$ cat config.mk
export PLATFORM = ihp-sg13g2
export DESIGN_NAME = vscale_uart_host
export DESIGN_NICKNAME = d
export VERILOG_FILES = /design/src/rtl/vscale_uart_host.sv
export SDC_FILE = /design/constraint.sdc
export NUM_CORES = 1
export LEC_CHECK = 0
export BUFFER_PORTS_ARGS = -buffer_cell sg13g2_buf_2
export CORE_ASPECT_RATIO = 0.7
export CORE_MARGIN = 20
export CORE_UTILIZATION = 62
export DETAILED_ROUTE_END_ITERATION = 12
export MAX_ROUTING_LAYER = Metal4
export PLACE_DENSITY = 0.95
export SYNTH_ARGS = -nofsm -noshare
export SYNTH_HDL_FRONTEND = slang
export SYNTH_SLANG_ARGS = --single-unit
$ cat constraint.sdc
create_clock -name clk -period 2 [get_ports clk]
set_input_delay 0.1 -clock clk [delete_from_list [all_inputs] [get_ports clk]]
set_output_delay 0.1 -clock clk [all_outputs]
set_load 0.005 [all_outputs]
$ cat src/rtl/vscale_uart_host.sv
// vscale_uart_host: board/sim-side 8N1 UART endpoint facing vscale_chip.
// Serial bytes are converted to and from byte-wide valid/ready streams. The
// transmitter and receiver run independently, so full duplex and loopback
// (txd_to_chip tied to rxd_from_chip) both work.
//
// Ports:
//   clk, reset              system clock, asynchronous active-high reset
//   rxd_from_chip           serial in from chip TXD (asynchronous, idle high)
//   txd_to_chip             serial out to chip RXD (idle high)
//   tx_valid/tx_data/tx_ready   byte stream into the transmitter
//   rx_valid/rx_data/rx_ready   byte stream out of the one-entry rx buffer
//   rx_frame_err            one-cycle pulse when a stop bit is sampled low
//   rx_overrun              sticky: a byte was dropped because the buffer was full
module vscale_uart_host #(
    parameter int CLKS_PER_BIT = 434
) (
    input  logic       clk,
    input  logic       reset,
    input  logic       rxd_from_chip,
    output logic       txd_to_chip,
    input  logic       tx_valid,
    input  logic [7:0] tx_data,
    output logic       tx_ready,
    output logic       rx_valid,
    output logic [7:0] rx_data,
    input  logic       rx_ready,
    output logic       rx_frame_err,
    output logic       rx_overrun
);
    localparam int CW = $clog2(CLKS_PER_BIT);
    localparam logic [CW-1:0] LAST = CW'(CLKS_PER_BIT - 1);
    localparam logic [CW-1:0] HALF = CW'(CLKS_PER_BIT / 2 - 1);

    // ---------------- transmitter ----------------
    typedef enum logic [1:0] {TX_IDLE, TX_START, TX_DATA, TX_STOP} tx_state_t;
    tx_state_t     tx_state, tx_next;
    logic [CW-1:0] tx_cnt;
    logic [2:0]    tx_idx;
    logic [7:0]    tx_sh;
    logic          tx_bit_end;

    assign tx_bit_end = (tx_cnt == LAST);

    always_comb begin
        tx_next = tx_state;
        case (tx_state)
            TX_IDLE:  if (tx_valid) tx_next = TX_START;
            TX_START: if (tx_bit_end) tx_next = TX_DATA;
            TX_DATA:  if (tx_bit_end && tx_idx == 3'd7) tx_next = TX_STOP;
            TX_STOP:  if (tx_bit_end) tx_next = TX_IDLE;
            default:  tx_next = TX_IDLE;
        endcase
    end

    always_ff @(posedge clk or posedge reset) begin
        if (reset) begin
            tx_state <= TX_IDLE;
            tx_cnt   <= '0;
            tx_idx   <= '0;
            tx_sh    <= '0;
        end else begin
            tx_state <= tx_next;
            if (tx_state == TX_IDLE) begin
                tx_cnt <= '0;
                tx_idx <= '0;
                if (tx_valid) tx_sh <= tx_data;
            end else begin
                tx_cnt <= tx_bit_end ? '0 : tx_cnt + 1'b1;
                if (tx_state == TX_DATA && tx_bit_end) begin
                    tx_sh  <= {1'b0, tx_sh[7:1]};
                    tx_idx <= tx_idx + 3'd1;
                end
            end
        end
    end

    // Line level is decoded from state so that reset forces it high at once.
    assign txd_to_chip = (tx_state == TX_START) ? 1'b0 :
                         (tx_state == TX_DATA)  ? tx_sh[0] : 1'b1;
    assign tx_ready    = (tx_state == TX_IDLE);

    // ---------------- receiver ----------------
    logic [1:0] rx_sync;
    logic       rxs;

    always_ff @(posedge clk or posedge reset) begin
        if (reset) rx_sync <= 2'b11;
        else       rx_sync <= {rx_sync[0], rxd_from_chip};
    end
    assign rxs = rx_sync[1];

    typedef enum logic [2:0] {RX_IDLE, RX_START, RX_DATA, RX_STOP, RX_WAIT_IDLE} rx_state_t;
    rx_state_t     rx_state, rx_next;
    logic [CW-1:0] rx_cnt;
    logic [2:0]    rx_idx;
    logic [7:0]    rx_sh;
    logic          rx_done, rx_bad, rx_bit_end;

    assign rx_bit_end = (rx_cnt == LAST);

    always_comb begin
        rx_next = rx_state;
        rx_done = 1'b0;
        rx_bad  = 1'b0;
        case (rx_state)
            RX_IDLE:  if (!rxs) rx_next = RX_START;
            // Half-bit resample: a line back high here was only a glitch.
            RX_START: if (rx_cnt == HALF) rx_next = rxs ? RX_IDLE : RX_DATA;
            RX_DATA:  if (rx_bit_end && rx_idx == 3'd7) rx_next = RX_STOP;
            RX_STOP: begin
                if (rx_bit_end) begin
                    if (rxs) begin
                        rx_done = 1'b1;
                        rx_next = RX_IDLE;
                    end else begin
                        rx_bad  = 1'b1;
                        rx_next = RX_WAIT_IDLE;
                    end
                end
            end
            // Break or held-low line: wait for idle before hunting a new start.
            RX_WAIT_IDLE: if (rxs) rx_next = RX_IDLE;
            default: rx_next = RX_IDLE;
        endcase
    end

    always_ff @(posedge clk or posedge reset) begin
        if (reset) begin
            rx_state <= RX_IDLE;
            rx_cnt   <= '0;
            rx_idx   <= '0;
            rx_sh    <= '0;
        end else begin
            rx_state <= rx_next;
            case (rx_state)
                RX_START: rx_cnt <= (rx_cnt == HALF) ? '0 : rx_cnt + 1'b1;
                RX_DATA: begin
                    rx_cnt <= rx_bit_end ? '0 : rx_cnt + 1'b1;
                    if (rx_bit_end) begin
                        rx_sh  <= {rxs, rx_sh[7:1]};
                        rx_idx <= rx_idx + 3'd1;
                    end
                end
                RX_STOP: rx_cnt <= rx_bit_end ? '0 : rx_cnt + 1'b1;
                default: begin
                    rx_cnt <= '0;
                    rx_idx <= '0;
                end
            endcase
        end
    end

    // One-entry buffer. A delivery may land in the same cycle the consumer
    // drains the old byte; otherwise a full buffer keeps the old byte.
    always_ff @(posedge clk or posedge reset) begin
        if (reset) begin
            rx_valid     <= 1'b0;
            rx_data      <= '0;
            rx_frame_err <= 1'b0;
            rx_overrun   <= 1'b0;
        end else begin
            rx_frame_err <= rx_bad;
            if (rx_done) begin
                if (!rx_valid || rx_ready) begin
                    rx_data  <= rx_sh;
                    rx_valid <= 1'b1;
                end else begin
                    rx_overrun <= 1'b1;
                end
            end else if (rx_ready) begin
                rx_valid <= 1'b0;
            end
        end
    end
endmodule
$ cat ihp-sg13g2_excerpts/config.mk
# From ihp-sg13g2/config.mk (excerpt)
# A value set with ?= is a default, which the design's own settings replace.
export DONT_USE_CELLS += \
sg13g2_lgcp_1 \
sg13g2_sighold \
sg13g2_slgcp_1 \
sg13g2_dfrbp_2
export IO_PLACER_V ?= Metal2
export IO_PLACER_H ?= Metal3
export MIN_ROUTING_LAYER    ?= Metal2
export MAX_ROUTING_LAYER    ?= Metal5
$ cat ihp-sg13g2_excerpts/tech.lef
# From ihp-sg13g2/lef/sg13g2_tech.lef (excerpt)
LAYER Metal2
  TYPE ROUTING ;
  DIRECTION VERTICAL ;
  PITCH 0.48 ;
  WIDTH 0.20 ;
END Metal2
LAYER Metal3
  TYPE ROUTING ;
  DIRECTION HORIZONTAL ;
  PITCH 0.42 ;
  WIDTH 0.20 ;
END Metal3
LAYER Metal4
  TYPE ROUTING ;
  DIRECTION VERTICAL ;
  PITCH 0.48 ;
  WIDTH 0.20 ;
END Metal4
LAYER Metal5
  TYPE ROUTING ;
  DIRECTION HORIZONTAL ;
  PITCH 0.42 ;
  WIDTH 0.20 ;
END Metal5
# From ihp-sg13g2/lef/sg13g2_stdcell.lef (excerpt)
SITE CoreSite
  CLASS CORE ;
  SIZE 0.48 BY 3.78 ;
END CoreSite
$ cat ihp-sg13g2_excerpts/setRC.tcl
# From ihp-sg13g2/setRC.tcl (excerpt)
# Resistance in kohm and capacitance in pF, per um of wire. Final timing uses extracted values instead.
set_layer_rc -layer Metal2 -resistance 2.53519E-03 -capacitance 1.69121E-04
set_layer_rc -layer Metal3 -resistance 1.54329E-03 -capacitance 1.82832E-04
set_layer_rc -layer Metal4 -resistance 6.31424E-04 -capacitance 1.66454E-04
set_layer_rc -layer Metal5 -resistance 6.84051E-04 -capacitance 8.57431E-05
set_wire_rc -signal -resistance 2.07259E-03 -capacitance 1.73072E-04
set_wire_rc -clock -resistance 2.48603E-03 -capacitance 1.44812E-04
$ cat ihp-sg13g2_excerpts/cells.lib
/* Excerpt of the cell library that the flow read, with its values unchanged. Cells: for some kinds
   of gate, the type with the most instances after synthesis of the first run. It also covers part
   of the worst setup path after synthesis of the first run. Delay tables are given for some arcs of
   that path. Of an arc's conditions, only those that set its delay on the path are kept. Everything
   else is left out. */
/* ihp-sg13g2/lib/sg13g2_stdcell_typ_1p20V_25C.lib */
library (sg13g2_stdcell_typ_1p20V_25C) {
  delay_model : table_lookup;
  capacitive_load_unit (1,pf);
  leakage_power_unit : "1pW";
  time_unit : "1ns";
  voltage_unit : "1V";
  nom_temperature : 25;
  nom_voltage : 1.2;
  operating_conditions (sg13g2_stdcell_typ_1p20V_25C) {
    process : 1;
    temperature : 25;
    voltage : 1.2;
  }
  lu_table_template (TIMING_DELAY_7x7ds1) {
    variable_1 : input_net_transition;
    variable_2 : total_output_net_capacitance;
  }
  cell (sg13g2_and4_1) {
    area : 14.5152;
    pin (X) {
      direction : "output";
      function : "(A*B*C*D)";
      max_capacitance : 0.3;
      timing () {
        related_pin : "C";
        timing_sense : positive_unate;
        timing_type : combinational;
        cell_rise (TIMING_DELAY_7x7ds1) {
          index_1 ("0.0186, 0.0966, 0.174, 0.3294, 0.6408, 1.263, 2.5074");
          index_2 ("0.001, 0.0234, 0.039, 0.0648, 0.108, 0.18, 0.3");
          values ( \
            "0.135677, 0.218892, 0.264012, 0.336482, 0.456441, 0.65585, 0.988265", \
            "0.163985, 0.247489, 0.292928, 0.36531, 0.48539, 0.684994, 1.01794", \
            "0.185561, 0.270213, 0.315775, 0.388469, 0.508559, 0.708161, 1.04128", \
            "0.219531, 0.307341, 0.353256, 0.42628, 0.546785, 0.74646, 1.07889", \
            "0.270197, 0.363509, 0.410133, 0.483019, 0.603446, 0.803371, 1.13614", \
            "0.337828, 0.445484, 0.495133, 0.56716, 0.688023, 0.887675, 1.21953", \
            "0.431613, 0.562597, 0.6174, 0.694354, 0.817206, 1.01706, 1.35046" \
          );
        }
      }
    }
    pin (A) {
      direction : "input";
      capacitance : 0.00236977;
      rise_capacitance : 0.0023564;
      fall_capacitance : 0.00238314;
    }
    pin (B) {
      direction : "input";
      capacitance : 0.00249579;
      rise_capacitance : 0.00253026;
      fall_capacitance : 0.00246131;
    }
    pin (C) {
      direction : "input";
      capacitance : 0.00249119;
      rise_capacitance : 0.00253497;
      fall_capacitance : 0.00244741;
    }
    pin (D) {
      direction : "input";
      capacitance : 0.00249915;
      rise_capacitance : 0.00255237;
      fall_capacitance : 0.00244592;
    }
  }
  cell (sg13g2_dfrbpq_1) {
    area : 48.9888;
    cell_leakage_power : 510.516;
    pin (Q) {
      direction : "output";
      function : "IQ";
      max_capacitance : 0.3;
    }
    pin (CLK) {
      direction : "input";
      capacitance : 0.00276968;
      rise_capacitance : 0.00296935;
      fall_capacitance : 0.00253673;
    }
    pin (D) {
      direction : "input";
      capacitance : 0.00141962;
      rise_capacitance : 0.00140953;
      fall_capacitance : 0.00142972;
    }
    pin (RESET_B) {
      direction : "input";
      capacitance : 0.00508666;
      rise_capacitance : 0.00509659;
      fall_capacitance : 0.00507838;
    }
    ff (IQ,IQN) {
      clear : "RESET_B'";
      clocked_on : "CLK";
      next_state : "D";
    }
  }
  cell (sg13g2_mux2_1) {
    area : 18.144;
    cell_leakage_power : 246.339;
    pin (X) {
      direction : "output";
      function : "(!S*A0)+(S*A1)";
      max_capacitance : 0.3;
      timing () {
        related_pin : "S";
        timing_sense : negative_unate;
        timing_type : combinational;
        when : "(A0 * !A1)";
        cell_fall (TIMING_DELAY_7x7ds1) {
          index_1 ("0.0186, 0.0966, 0.174, 0.3294, 0.6408, 1.263, 2.5074");
          index_2 ("0.001, 0.0234, 0.039, 0.0648, 0.108, 0.18, 0.3");
          values ( \
            "0.138607, 0.204684, 0.240811, 0.299048, 0.395457, 0.555442, 0.821987", \
            "0.171992, 0.237997, 0.274246, 0.332492, 0.428918, 0.58914, 0.855724", \
            "0.193266, 0.259153, 0.295551, 0.353757, 0.450214, 0.610351, 0.876965", \
            "0.223782, 0.289763, 0.326061, 0.384371, 0.480781, 0.640974, 0.90745", \
            "0.268417, 0.334422, 0.370815, 0.429111, 0.525507, 0.685743, 0.952196", \
            "0.330238, 0.396961, 0.433315, 0.491585, 0.588106, 0.748273, 1.01484", \
            "0.412935, 0.481315, 0.517845, 0.576458, 0.672935, 0.833431, 1.0999" \
          );
        }
      }
    }
    pin (A0) {
      direction : "input";
      capacitance : 0.00278055;
      rise_capacitance : 0.00282301;
      fall_capacitance : 0.00273808;
    }
    pin (A1) {
      direction : "input";
      capacitance : 0.00288461;
      rise_capacitance : 0.0029269;
      fall_capacitance : 0.00284232;
    }
    pin (S) {
      direction : "input";
      capacitance : 0.00505031;
      rise_capacitance : 0.00509659;
      fall_capacitance : 0.00500403;
    }
  }
  cell (sg13g2_nand2_1) {
    area : 7.2576;
    cell_leakage_power : 81.2456;
    pin (Y) {
      direction : "output";
      function : "!(A*B)";
      max_capacitance : 0.3;
    }
    pin (A) {
      direction : "input";
      capacitance : 0.00288593;
      rise_capacitance : 0.00292764;
      fall_capacitance : 0.00284422;
    }
    pin (B) {
      direction : "input";
      capacitance : 0.00297812;
      rise_capacitance : 0.00309603;
      fall_capacitance : 0.0028602;
    }
  }
  cell (sg13g2_nor2_1) {
    area : 7.2576;
    cell_leakage_power : 82.9235;
    pin (Y) {
      direction : "output";
      function : "!(A+B)";
      max_capacitance : 0.3;
    }
    pin (A) {
      direction : "input";
      capacitance : 0.00304068;
      rise_capacitance : 0.00301218;
      fall_capacitance : 0.00306918;
    }
    pin (B) {
      direction : "input";
      capacitance : 0.00291906;
      rise_capacitance : 0.00299277;
      fall_capacitance : 0.00284534;
    }
  }
}
* Use of the excerpt's cells after synthesis of the first run
** Cells by type
- dfrbpq_1 :: number 58, area 2841.4 µm²
- mux2_1 :: number 30, area 544.3 µm²
- nand2_1 :: number 20, area 145.2 µm²
- nor2_1 :: number 20, area 145.2 µm²
- and4_1 :: number 5, area 72.6 µm²
- types not in the excerpt (27) :: number 124, area 1369.8 µm²
- total :: number 257, area 5118.3 µm²

* Cell delays on the worst setup path before layout of the first run
Ideal clock, no wire load.
** Start of the path
- Path kind :: reg-to-reg
- Launch clock arrival :: 0.0000 ns
** Arc by arc
- dfrbpq_1 :: arc CLK->Q, edge in and out rise->rise, slew at the input 0.0000 ns, load capacitance 0.0115 pF, cell delay 0.1777 ns, output arrival 0.1777 ns
- and4_1 :: arc C->X, edge in and out rise->rise, slew at the input 0.0573 ns, load capacitance 0.0088 pF, cell delay 0.1789 ns, output arrival 0.3566 ns
- nand4_1 :: arc C->Y, edge in and out rise->fall, slew at the input 0.0614 ns, load capacitance 0.0060 pF, cell delay 0.1334 ns, output arrival 0.4900 ns
- a21oi_2 :: arc A2->Y, edge in and out fall->rise, slew at the input 0.1092 ns, load capacitance 0.0392 pF, cell delay 0.1998 ns, output arrival 0.6898 ns
- mux2_1 :: arc S->X, edge in and out rise->fall, slew at the input 0.1908 ns, load capacitance 0.0014 pF, cell delay 0.1978 ns, output arrival 0.8876 ns
** At the end point
- Arrival :: 0.8876 ns
- Data required time :: 1.8782 ns
- Path slack :: 0.9906 ns

==> impl_metrics.env, run 1 <==
export IMPL_die_h_um=116
export IMPL_drt_metal2_wl_mm=4.62
export IMPL_worstSetupEndpointType="output pin"
export IMPL_worstMarginPinSlew_ns=0.305
export IMPL_cp_top_family="buffers and inverters"
export IMPL_fin_tns_setup_ns=0
export IMPL_slew_violations=0
export IMPL_p_comb_frac=0.058
export IMPL_dieWidth_um=149
export IMPL_port_buffers=25
export IMPL_initial_core_util=0.660
export IMPL_max_clock_freq_mhz=754
export IMPL_cts_setup_buffers=0
export IMPL_start_kind="flip-flop"
export IMPL_syn_mean_instance_area_um2=19.9
export IMPL_hold_violations=0
export IMPL_pwr_density_cell_nw_per_um2=489
export IMPL_dr_first_iter_drc_count=105
export IMPL_dr_pass1_iters=4
export IMPL_ys_flop_type="dfrbpq_1"
export IMPL_numCtsBuffers=17
export IMPL_ff2ff_path_depth=5
export IMPL_status="complete, but fails checks"
export IMPL_yosys_area_top_type="dfrbpq_1"
export IMPL_vias_per_cell=6.66
export IMPL_violations="fanout limit"
export IMPL_min_from="tx_valid"
export IMPL_sw_frac_of_total=0.171
export IMPL_drv_fanout=1
export IMPL_netlist_cell_type_count=32
export IMPL_crit_type="reg2out"
export IMPL_drive_above_1_share=0.161
export IMPL_relSlewSlack=0.878
export IMPL_clock_latency_ns=0.32
export IMPL_dieArea_um2=17200
export IMPL_core_um2=7760
export IMPL_num_vias=2072
export IMPL_grt_overflow_total=0
export IMPL_synth_compound_area_share=0.0369
export IMPL_muxShareOfSynthArea=0.106
export IMPL_grt_pass1_vias=2130
export IMPL_dp_slack_ns=0.745
export IMPL_cts_root_buf="buf_4"
export IMPL_synthCells=257
export IMPL_yosys_warnings=1
export IMPL_gp_congestion=0.562
export IMPL_fillCellCount=289
export IMPL_wire_per_inst_um=27.1
export IMPL_grt_pass1_wl_mm=13.5
export IMPL_area_delta_synth_final_pct=12.5
export IMPL_rows=19
export IMPL_reg2reg_to="rx_data[6]"
export IMPL_hp_class="in2reg"
export IMPL_grt_total_usage=0.0955
export IMPL_io_pins=26
export IMPL_rrSetupSlack_ns=0.70
export IMPL_worstPathMaxFanout=8
export IMPL_whs_endpoint="tx_state[0]"
export IMPL_dp_hpwl_mm=5.73
export IMPL_fin_skew_ns=0.00327
export IMPL_p_seq_frac=0.603
export IMPL_cp_buffers_inverters=2
export IMPL_cts_tree="built"
export IMPL_vdd_ir_drop_max_mv=14.5
export IMPL_antenna_found_initial=0
export IMPL_p_switching_uw=481
export IMPL_yosysSeqAreaShare=0.555
export IMPL_reg2reg_from="rx_state[0]"
export IMPL_yosysMostFrequentCell="dfrbpq_1"
export IMPL_cp_cell_sequence="buf_1 > nor2_1 > buf_2"
export IMPL_ant_nets=0
export IMPL_cp_arrival_ns=1.23
export IMPL_period_share=0.663
export IMPL_synthXorXnorAreaFrac=0.0482
export IMPL_synthesis_area_um2=5120
export IMPL_diodes=0
export IMPL_metal4_length_um=338
export IMPL_nWellTaps=0
export IMPL_clock_sinks=58
export IMPL_finalWorstSetupSlack_ns=0.674
export IMPL_min_period_ns=1.33
export IMPL_clock_path_buffers=2
export IMPL_synth_comb_area_leader="simple AND/OR/NAND/NOR gates"
export IMPL_setup_violations=0
export IMPL_ys_top_cells_by_count="dfrbpq_1, mux2_1, nand2_1, nor2_1"
export IMPL_clkPwrFrac=0.339
export IMPL_hold_depth=3
export IMPL_cts_htree_levels=4
export IMPL_synthSimpleGateAreaFrac=0.206
export IMPL_grt_start_max_net_pins=17
export IMPL_path_clk_slew_ns=0.03
export IMPL_max_stage_delay_ns=0.30
export IMPL_power_leakage_nw=172
export IMPL_drv_cap=0
export IMPL_required_ns=1.90
export IMPL_dr_wl_metal3_mm=3.48
export IMPL_p_int_mw=2.34
export IMPL_ys_ff_latch=58
export IMPL_rsz0062_at_grt="no"
export IMPL_fin_nets=320
export IMPL_synth_area_leaders="dfrbpq_1, mux2_1, xor2_1, nand2_1, nor2_1"
export IMPL_drc=0
export IMPL_synth_top_cell_area_share=0.555
export IMPL_cpMaxStageDelayCell="nor2_1"
export IMPL_synth_fp_nets=270
export IMPL_routed_wl_mm=8.44
[worst min-delay path: stages]
cell,delay (ns)
buf_2,0.07
a21oi_1,0.08
a22oi_1,0.06
[power groups by stage]
stage / sequential, mW / combinational (mW) / clock, mW
after global placement: 1.71 / 0.149 / 0
final: 1.70 / 0.163 / 0.955
after CTS: 1.70 / 0.162 / 0.966
after detailed placement: 1.71 / 0.158 / 0
after global routing: 1.71 / 0.181 / 1.02
after floorplan: 1.70 / 0.127 / 0
[placed cells by master, fill, tap and decap left out, drive strengths merged, types with 3 or more instances in the layout]
| cell | n |
|---|---|
| and2 | 7 |
| nor2b | 3 |
| and4 | 5 |
| nor2 | 21 |
| a21o | 3 |
| buf | 56 |
| xor2 | 11 |
| o21ai | 5 |
| inv | 18 |
| nand3 | 9 |
| mux2 | 30 |
| nor4 | 5 |
| nand2b | 6 |
| a21oi | 7 |
| nand4 | 12 |
| dfrbpq | 58 |
| xnor2 | 6 |
| nand2 | 20 |
| dlygate4sd3 | 4 |
| nor3 | 11 |
| and3 | 6 |
[registers in the layout (all words and copies together), names as in the netlist]
register	count
rx_sync	2
rx_cnt	9
rx_sh	8
rx_valid	1
tx_sh	8
rx_idx	3
rx_data	8
tx_idx	3
rx_frame_err	1
rx_state	3
tx_cnt	9
tx_state	2
rx_overrun	1
[cells by family after synthesis]
kind of cell | Yosys count
simple gates | 110
buf+inv | 24
compound gates | 18
xor+xnor | 17
flops | 58
mux | 30
[metal layers]
| metal | track usage | part of all wire | vias up |
|---|---|---|---|
| Metal1 | - | - | 1043 |
| Metal2 | 0.180 | 0.55 | 964 |
| Metal3 | 0.102 | 0.41 | 65 |
| Metal4 | 0.00211 | 0.040 | 0 |
| Metal5 | - | 0 | - |
[metrics by stage]
stage | instance area (um2) | hold slack, ns | util | std cells | total power [mW]
final | 5760 | 0.0225 | 0.743 | 311 | 2.82
after global routing | 5760 | 0.00613 | 0.743 | 311 | 2.90
after CTS | 5730 | 0.000775 | 0.738 | 309 | 2.83
after detailed placement | 5270 | 0.184 | 0.680 | 284 | 1.87
after global placement | 5270 | 0.184 | 0.680 | 284 | 1.86
after floorplan | 5120 | 0.151 | - | 257 | 1.83
[final cells by class]
type	instances	area, um2	area share
Sequential cell	58	2840	0.493
Multi-Input combinational cell	175	2040	0.353
Timing Repair Buffer	43	394	0.0683
Clock buffer	17	392	0.0680
Inverter	12	65.3	0.0113
Clock inverter	6	32.7	0.00567
[repair_timing]
action / in CTS / in global routing
hold buffers: 2 / 2
hold endpoints to repair: 2 / 1
resized for setup: 0 / 0
[worst max path at each step]
| stage | from | to | slack [ns] | cells after the start |
|---|---|---|---|---|
| 6_report | tx_state[1] | tx_ready | 0.67 | 3 |
| 2_1_floorplan | reset | rx_cnt[0] | 0.68 | 1 |
| 4_1_cts | tx_state[1] | tx_ready | 0.69 | 3 |
| 5_1_grt | tx_state[1] | tx_ready | 0.61 | 3 |
| 3_3_place_gp | rx_cnt[0] | rx_sh[1] | 0.83 | 4 |
| 3_5_place_dp | rx_state[0] | rx_data[3] | 0.75 | 5 |
No activity file was read; power rests on OpenSTA's default activity.
==> run 2: changes to the inputs <==
--- a/config.mk
+++ b/config.mk
@@ -8,10 +8,10 @@
 export BUFFER_PORTS_ARGS = -buffer_cell sg13g2_buf_2
 export CORE_ASPECT_RATIO = 0.7
 export CORE_MARGIN = 20
-export CORE_UTILIZATION = 62
+export CORE_UTILIZATION = 53
 export DETAILED_ROUTE_END_ITERATION = 12
 export MAX_ROUTING_LAYER = Metal4
-export PLACE_DENSITY = 0.95
+export PLACE_DENSITY = 0.89
 export SYNTH_ARGS = -nofsm -noshare
 export SYNTH_HDL_FRONTEND = slang
 export SYNTH_SLANG_ARGS = --single-unit
==> constraint.sdc (replaced) <==
create_clock -name clk -period 1.1 [get_ports clk]
set_input_delay 0.055 -clock clk [delete_from_list [all_inputs] [get_ports clk]]
set_output_delay 0.055 -clock clk [all_outputs]
set_load 0.005 [all_outputs]
==> run 2 against run 1 <==
Net effect:
- the run still ends with fanout limit unresolved
- clock power increased by 79%
- total power increased by 84%
- clock skew increased by 0.0022 ns
- non-clock buffer count increased by 33
- via count increased by 1.9%
- critical path depth increased by 2
- sequential cell count unchanged
- critical path type is now reg2reg
- largest power group unchanged
==> impl_metrics.env, run 2 (synthesized netlist as in run 1, its figures left out) <==
export IMPL_status="complete, but fails checks"
export IMPL_violations="fanout limit"
export IMPL_drc=0
export IMPL_finalPower_mw=5.17
export IMPL_grt_start_max_net_pins=17
export IMPL_max_clock_freq_mhz=943
export IMPL_cts_tree="built"
export IMPL_area_delta_synth_final_pct=19.9
export IMPL_layout_common_cells="dfrbpq_1, buf_1, mux2_1, buf_2"
export IMPL_fin_area_um2=6140
export IMPL_relSlewSlack=0.912
export IMPL_grt_overflow_total=0
export IMPL_drive_above_1_share=0.192
export IMPL_reg_largest_list="rx_cnt (9), tx_cnt (9)"
export IMPL_min_period_ns=1.06
export IMPL_initial_core_util=0.551
export IMPL_layout_commonest_cell="dfrbpq_1"
export IMPL_worstSetupEndpointType="flip-flop"
export IMPL_drv_cap=0
export IMPL_ant_nets=0
export IMPL_place_area_um2=5510
export IMPL_place_inst=307
export IMPL_core_um2=9300
export IMPL_cts_root_buf="buf_4"
export IMPL_cp_arrival_ns=1.27
export IMPL_pwr_density_cell_nw_per_um2=843
export IMPL_dieWidth_um=157
export IMPL_nWellTaps=0
export IMPL_gp_congestion=0.589
export IMPL_antenna_found_initial=0
export IMPL_diodes=0
export IMPL_hold_violations=0
export IMPL_clock_latency_ns=0.33
export IMPL_fin_nets=353
export IMPL_slew_violations=0
export IMPL_setup_violations=0
export IMPL_reg2reg_from="tx_cnt[1]"
export IMPL_num_vias=2112
export IMPL_grt_pass1_vias=2213
export IMPL_dp_hpwl_mm=6.17
export IMPL_hold_depth=3
export IMPL_wire_per_inst_um=24.5
export IMPL_rsz0062_at_grt="yes"
export IMPL_power_leakage_nw=246
export IMPL_rows=21
export IMPL_dr_first_iter_drc_count=113
export IMPL_numCtsBuffers=17
export IMPL_reg2reg_to="tx_cnt[8]"
export IMPL_vias_per_cell=6.14
export IMPL_io_pins=26
export IMPL_die_h_um=122
export IMPL_grt_pass1_wl_mm=13.4
export IMPL_crit_type="reg2reg"
export IMPL_timing_hold_ws_ns=0.0171
export IMPL_period_share=0.964
export IMPL_dr_pass1_iters=4
export IMPL_required_ns=1.31
export IMPL_path_clk_slew_ns=0.03
export IMPL_drv_fanout=1
export IMPL_worstMarginPinSlew_ns=0.220
export IMPL_fin_skew_ns=0.00549
export IMPL_dieArea_um2=19200
export IMPL_clock_sinks=58
export IMPL_clock_path_buffers=2
export IMPL_whs_endpoint="tx_sh[1]"
export IMPL_start_kind="flip-flop"
export IMPL_min_from="tx_data[1]"
export IMPL_ff2ff_path_depth=5
export IMPL_hp_class="in2reg"
export IMPL_vdd_ir_drop_max_mv=7.43
export IMPL_routed_wl_mm=8.41
export IMPL_final_cell_count_no_fill=344
export IMPL_cts_htree_levels=4
export IMPL_grt_total_usage=0.0889
export IMPL_rrSetupSlack_ns=0.04
export IMPL_worstPathMaxFanout=5
export IMPL_port_buffers=25
==> run 2: cell types whose count changed in the layout (fill, tap and decap cells not counted), sizes merged <==
cell,delta
buf,+28
dlygate4sd3,+5
==> run 2: worst max-delay path, cell delays in order (launching register included) <==
cell	delay [ns]
dfrbpq_1	0.19
buf_1	0.11
and4_2	0.23
nand4_1	0.19
xor2_1	0.15
nor2_1	0.07
==> run 2: layout make-up <==
class	instances	area, um2
Inverter	12	67.1
Fill cell	407	3160
Sequential cell	58	2840
Timing Repair Buffer	76	753
Clock buffer	17	392
Multi-Input combinational cell	175	2050
Clock inverter	6	32.7
==> run 2: worst max-delay path by stage <==
stage,from,end,slack [ns]
floorplan,tx_cnt[7],tx_sh[0],0.09
global placement,tx_cnt[8],tx_sh[5],0.08
detailed placement,rx_cnt[0],rx_data[6],0.05
CTS,tx_state[0],tx_ready,0.02
global route,rx_cnt[6],rx_data[0],-0.01
finish,tx_cnt[1],tx_cnt[8],0.04
==> run 2: report_power, final <==
part | switching [mW] | internal, mW | total [mW]
combinational | 0.196 | 0.200 | 0.396
sequential | 0.0740 | 2.99 | 3.07
clock | 0.600 | 1.11 | 1.71
==> run 2: what timing repair did <==
| action | CTS | global route |
|---|---|---|
| hold buffers | 8 | 1 |
| endpoints found under the hold margin | 11 | 1 |
| gates resized for setup | 1 | 8 |
| endpoints found under the setup margin | 1 | 32 |
| cloned | 0 | 0 |
| setup buffers | 0 | 5 |
| pin swaps | 0 | 6 |
==> run 2: stage by stage <==
step	util	setup slack (ns)	setup TNS (ns)
final	0.660	0.0391	0
after global routing	0.660	-0.0126	-0.0203
after CTS	0.652	0.0160	0
after detailed placement	0.593	0.0452	0
after global placement	0.593	0.0791	0
after floorplan	-	0.0906	0
==> run 2: metal layers <==
metal   vias to the layer above  track usage  wire length (um)
Metal1                     1110            -                 -
Metal2                      941        0.153              4400
Metal3                       61        0.106              3740
Metal4                        0      0.00124               276
Metal5                        -            -                 0
==> run 3: changes to the inputs <==
--- a/config.mk
+++ b/config.mk
@@ -8,10 +8,11 @@
 export BUFFER_PORTS_ARGS = -buffer_cell sg13g2_buf_2
 export CORE_ASPECT_RATIO = 0.7
 export CORE_MARGIN = 20
-export CORE_UTILIZATION = 53
+export CORE_UTILIZATION = 58
 export DETAILED_ROUTE_END_ITERATION = 12
 export MAX_ROUTING_LAYER = Metal4
-export PLACE_DENSITY = 0.89
+export PLACE_DENSITY = 0.92
+export RECOVER_POWER = 25
 export SYNTH_ARGS = -nofsm -noshare
 export SYNTH_HDL_FRONTEND = slang
 export SYNTH_SLANG_ARGS = --single-unit
==> constraint.sdc (replaced) <==
create_clock -name clk -period 1.07 [get_ports clk]
set_input_delay 0.0535 -clock clk [delete_from_list [all_inputs] [get_ports clk]]
set_output_delay 0.0535 -clock clk [all_outputs]
set_load 0.005 [all_outputs]
==> run 3 against run 2 <==
Net effect:
- the flow finishes with violations (fanout limit, setup timing)
- clock skew rose by 0.0054 ns
- sequential power rose by 3%
- clock power rose by 7%
- critical path type unchanged
==> impl_metrics.env, run 3 (synthesized netlist as in run 1, its figures left out) <==
export IMPL_status="complete, but fails checks"
export IMPL_violations="fanout limit, setup timing"
export IMPL_rows=20
export IMPL_grt_pass1_wl_mm=16.2
export IMPL_clock_sinks=58
export IMPL_rsz0062_at_grt="yes"
export IMPL_worstSetupEndpointType="flip-flop"
export IMPL_cts_tree="built"
export IMPL_p_comb_frac=0.101
export IMPL_dp_hpwl_mm=6.02
export IMPL_finalWorstSetupSlack_ns=-0.0894
export IMPL_nWellTaps=0
export IMPL_required_ns=1.28
export IMPL_routed_wl_mm=12.8
export IMPL_dieWidth_um=152
export IMPL_finalPower_mw=5.55
export IMPL_cp_buffers_inverters=2
export IMPL_dr_first_iter_drc_count=208
export IMPL_sw_frac_of_total=0.192
export IMPL_port_buffers=25
export IMPL_power_leakage_nw=199
export IMPL_p_seq_frac=0.570
export IMPL_cts_htree_levels=4
export IMPL_min_period_ns=1.16
export IMPL_num_vias=2607
export IMPL_max_stage_delay_ns=0.22
export IMPL_use_metal3=0.115
export IMPL_start_kind="flip-flop"
export IMPL_drive_above_1_share=0.244
export IMPL_final_cell_count_no_fill=353
export IMPL_drv_fanout=1
export IMPL_max_clock_freq_mhz=863
export IMPL_cpMaxStageDelayCell="nand4_1"
export IMPL_clock_path_buffers=2
export IMPL_drc=0
export IMPL_cp_top_family="simple AND/OR/NAND/NOR gates"
export IMPL_initial_core_util=0.605
export IMPL_antenna_found_initial=0
export IMPL_layout_commonest_cell="dfrbpq_1"
export IMPL_grt_busiest_layer="Metal2"
export IMPL_cp_arrival_ns=1.37
export IMPL_grt_pass1_vias=2342
export IMPL_worstMarginPinSlew_ns=0.248
export IMPL_p_int_mw=4.49
export IMPL_timing_hold_ws_ns=0.0172
export IMPL_hp_class="in2reg"
export IMPL_grt_use_metal4=0.0104
export IMPL_hold_violations=0
export IMPL_clkPwrFrac=0.329
export IMPL_drv_cap=0
export IMPL_grt_start_max_net_pins=17
export IMPL_vias_per_cell=7.39
export IMPL_cp_cell_sequence="buf_1 > nor3_2 > nand4_1 > o21ai_1 > buf_2 > nor2_1"
export IMPL_io_pins=26
export IMPL_wire_per_inst_um=36.2
export IMPL_slew_violations=0
export IMPL_dr_pass1_iters=5
export IMPL_clock_latency_ns=0.34
export IMPL_p_switching_mw=1.06
export IMPL_layout_common_cells="dfrbpq_1, buf_1, buf_2"
export IMPL_worstPathMaxFanout=5
export IMPL_die_h_um=119
export IMPL_pwr_density_cell_nw_per_um2=891
export IMPL_ant_nets=0
export IMPL_numCtsBuffers=17
export IMPL_fin_skew_ns=0.0109
export IMPL_cts_root_buf="buf_4"
export IMPL_reg_largest_list="rx_cnt (9), tx_cnt (9)"
export IMPL_area_delta_synth_final_pct=21.8
export IMPL_crit_type="reg2reg"
export IMPL_dieArea_um2=18100
export IMPL_vdd_ir_drop_max_mv=11.4
export IMPL_diodes=0
export IMPL_core_um2=8460
export IMPL_grt_util_metal2=0.218
export IMPL_gp_congestion=0.625
export IMPL_fin_nets=362
export IMPL_setup_violations=29
export IMPL_grt_overflow_total=0
export IMPL_place_inst=308
export IMPL_grt_total_usage=0.114
export IMPL_path_clk_slew_ns=0.04
export IMPL_relSlewSlack=0.901
export IMPL_period_share=1.08
-- run 3: cell types whose count changed in the layout (fill, tap and decap cells not counted), moves of 3 or more --
cell           change
buf_1              +7
buf_2              +5
dfrbpq_2           +5
dlygate4sd3_1      -3
dfrbpq_1           -5
nor3_2             +4
nor3_1             -4
-- run 3: worst paths after layout --
kind	startpoint	endpoint	slack [ns]	depth (start not counted)
setup / recovery	rx_cnt[5]	rx_cnt[0]	-0.09	6
hold / removal	tx_data[3]	tx_sh[3]	0.02	3
setup reg to reg	rx_cnt[5]	rx_cnt[0]	-0.09	6
hold reg to reg	rx_sync[0]	rx_sync[1]	0.19	0
max in group asynchronous	reset	rx_cnt[6]	0.17	5
min in group asynchronous	reset	tx_sh[6]	0.42	3
-- run 3: routing by layer --
layer,routed length [um],up-vias
Metal4,1710,0
Metal2,5910,1242
Metal3,5150,235
Metal5,0,-
Metal1,-,1130
-- run 3: area by class of cell --
type / instances / area, um2
Fill cell: 289 / 2220
Sequential cell: 58 / 2850
Timing Repair Buffer: 85 / 791
Inverter: 12 / 65.3
Multi-Input combinational cell: 175 / 2100
Clock buffer: 17 / 392
Clock inverter: 6 / 32.7
-- run 3: power by group through the flow --
stage | logic (mW) | clock network, mW | registers [mW]
global route | 0.588 | 1.91 | 3.17
finish | 0.561 | 1.83 | 3.16
floorplan | 0.237 | 0 | 3.18
global placement | 0.393 | 0 | 3.15
detailed placement | 0.417 | 0 | 3.16
CTS | 0.454 | 1.79 | 3.14
-- run 3: timing repair --
action	4_1_cts	5_1_grt
endpoints found under the setup margin	30	43
endpoints found under the hold margin	8	1
gates cloned	0	0
hold buffers	5	1
resized for setup	6	30
setup buffers	3	15
pin swaps	5	16
-- run 3: worst min-delay path, delay by kind of cell --
kind | cells | cell delay (ns)
multiplexers | 2 | 0.18
buffers and inverters | 1 | 0.05
-- run 3: per-stage QoR --
stage / util / setup WS, ns / instance area, um2 / TNS, ns
2_1_floorplan: - / 0.0606 / 5120 / 0
3_3_place_gp: 0.646 / -0.0388 / 5460 / -0.238
3_5_place_dp: 0.646 / -0.119 / 5460 / -1.22
4_1_cts: 0.712 / -0.0128 / 6020 / -0.0555
5_1_grt: 0.737 / -0.114 / 6230 / -2.15
6_report: 0.737 / -0.0894 / 6230 / -1.34
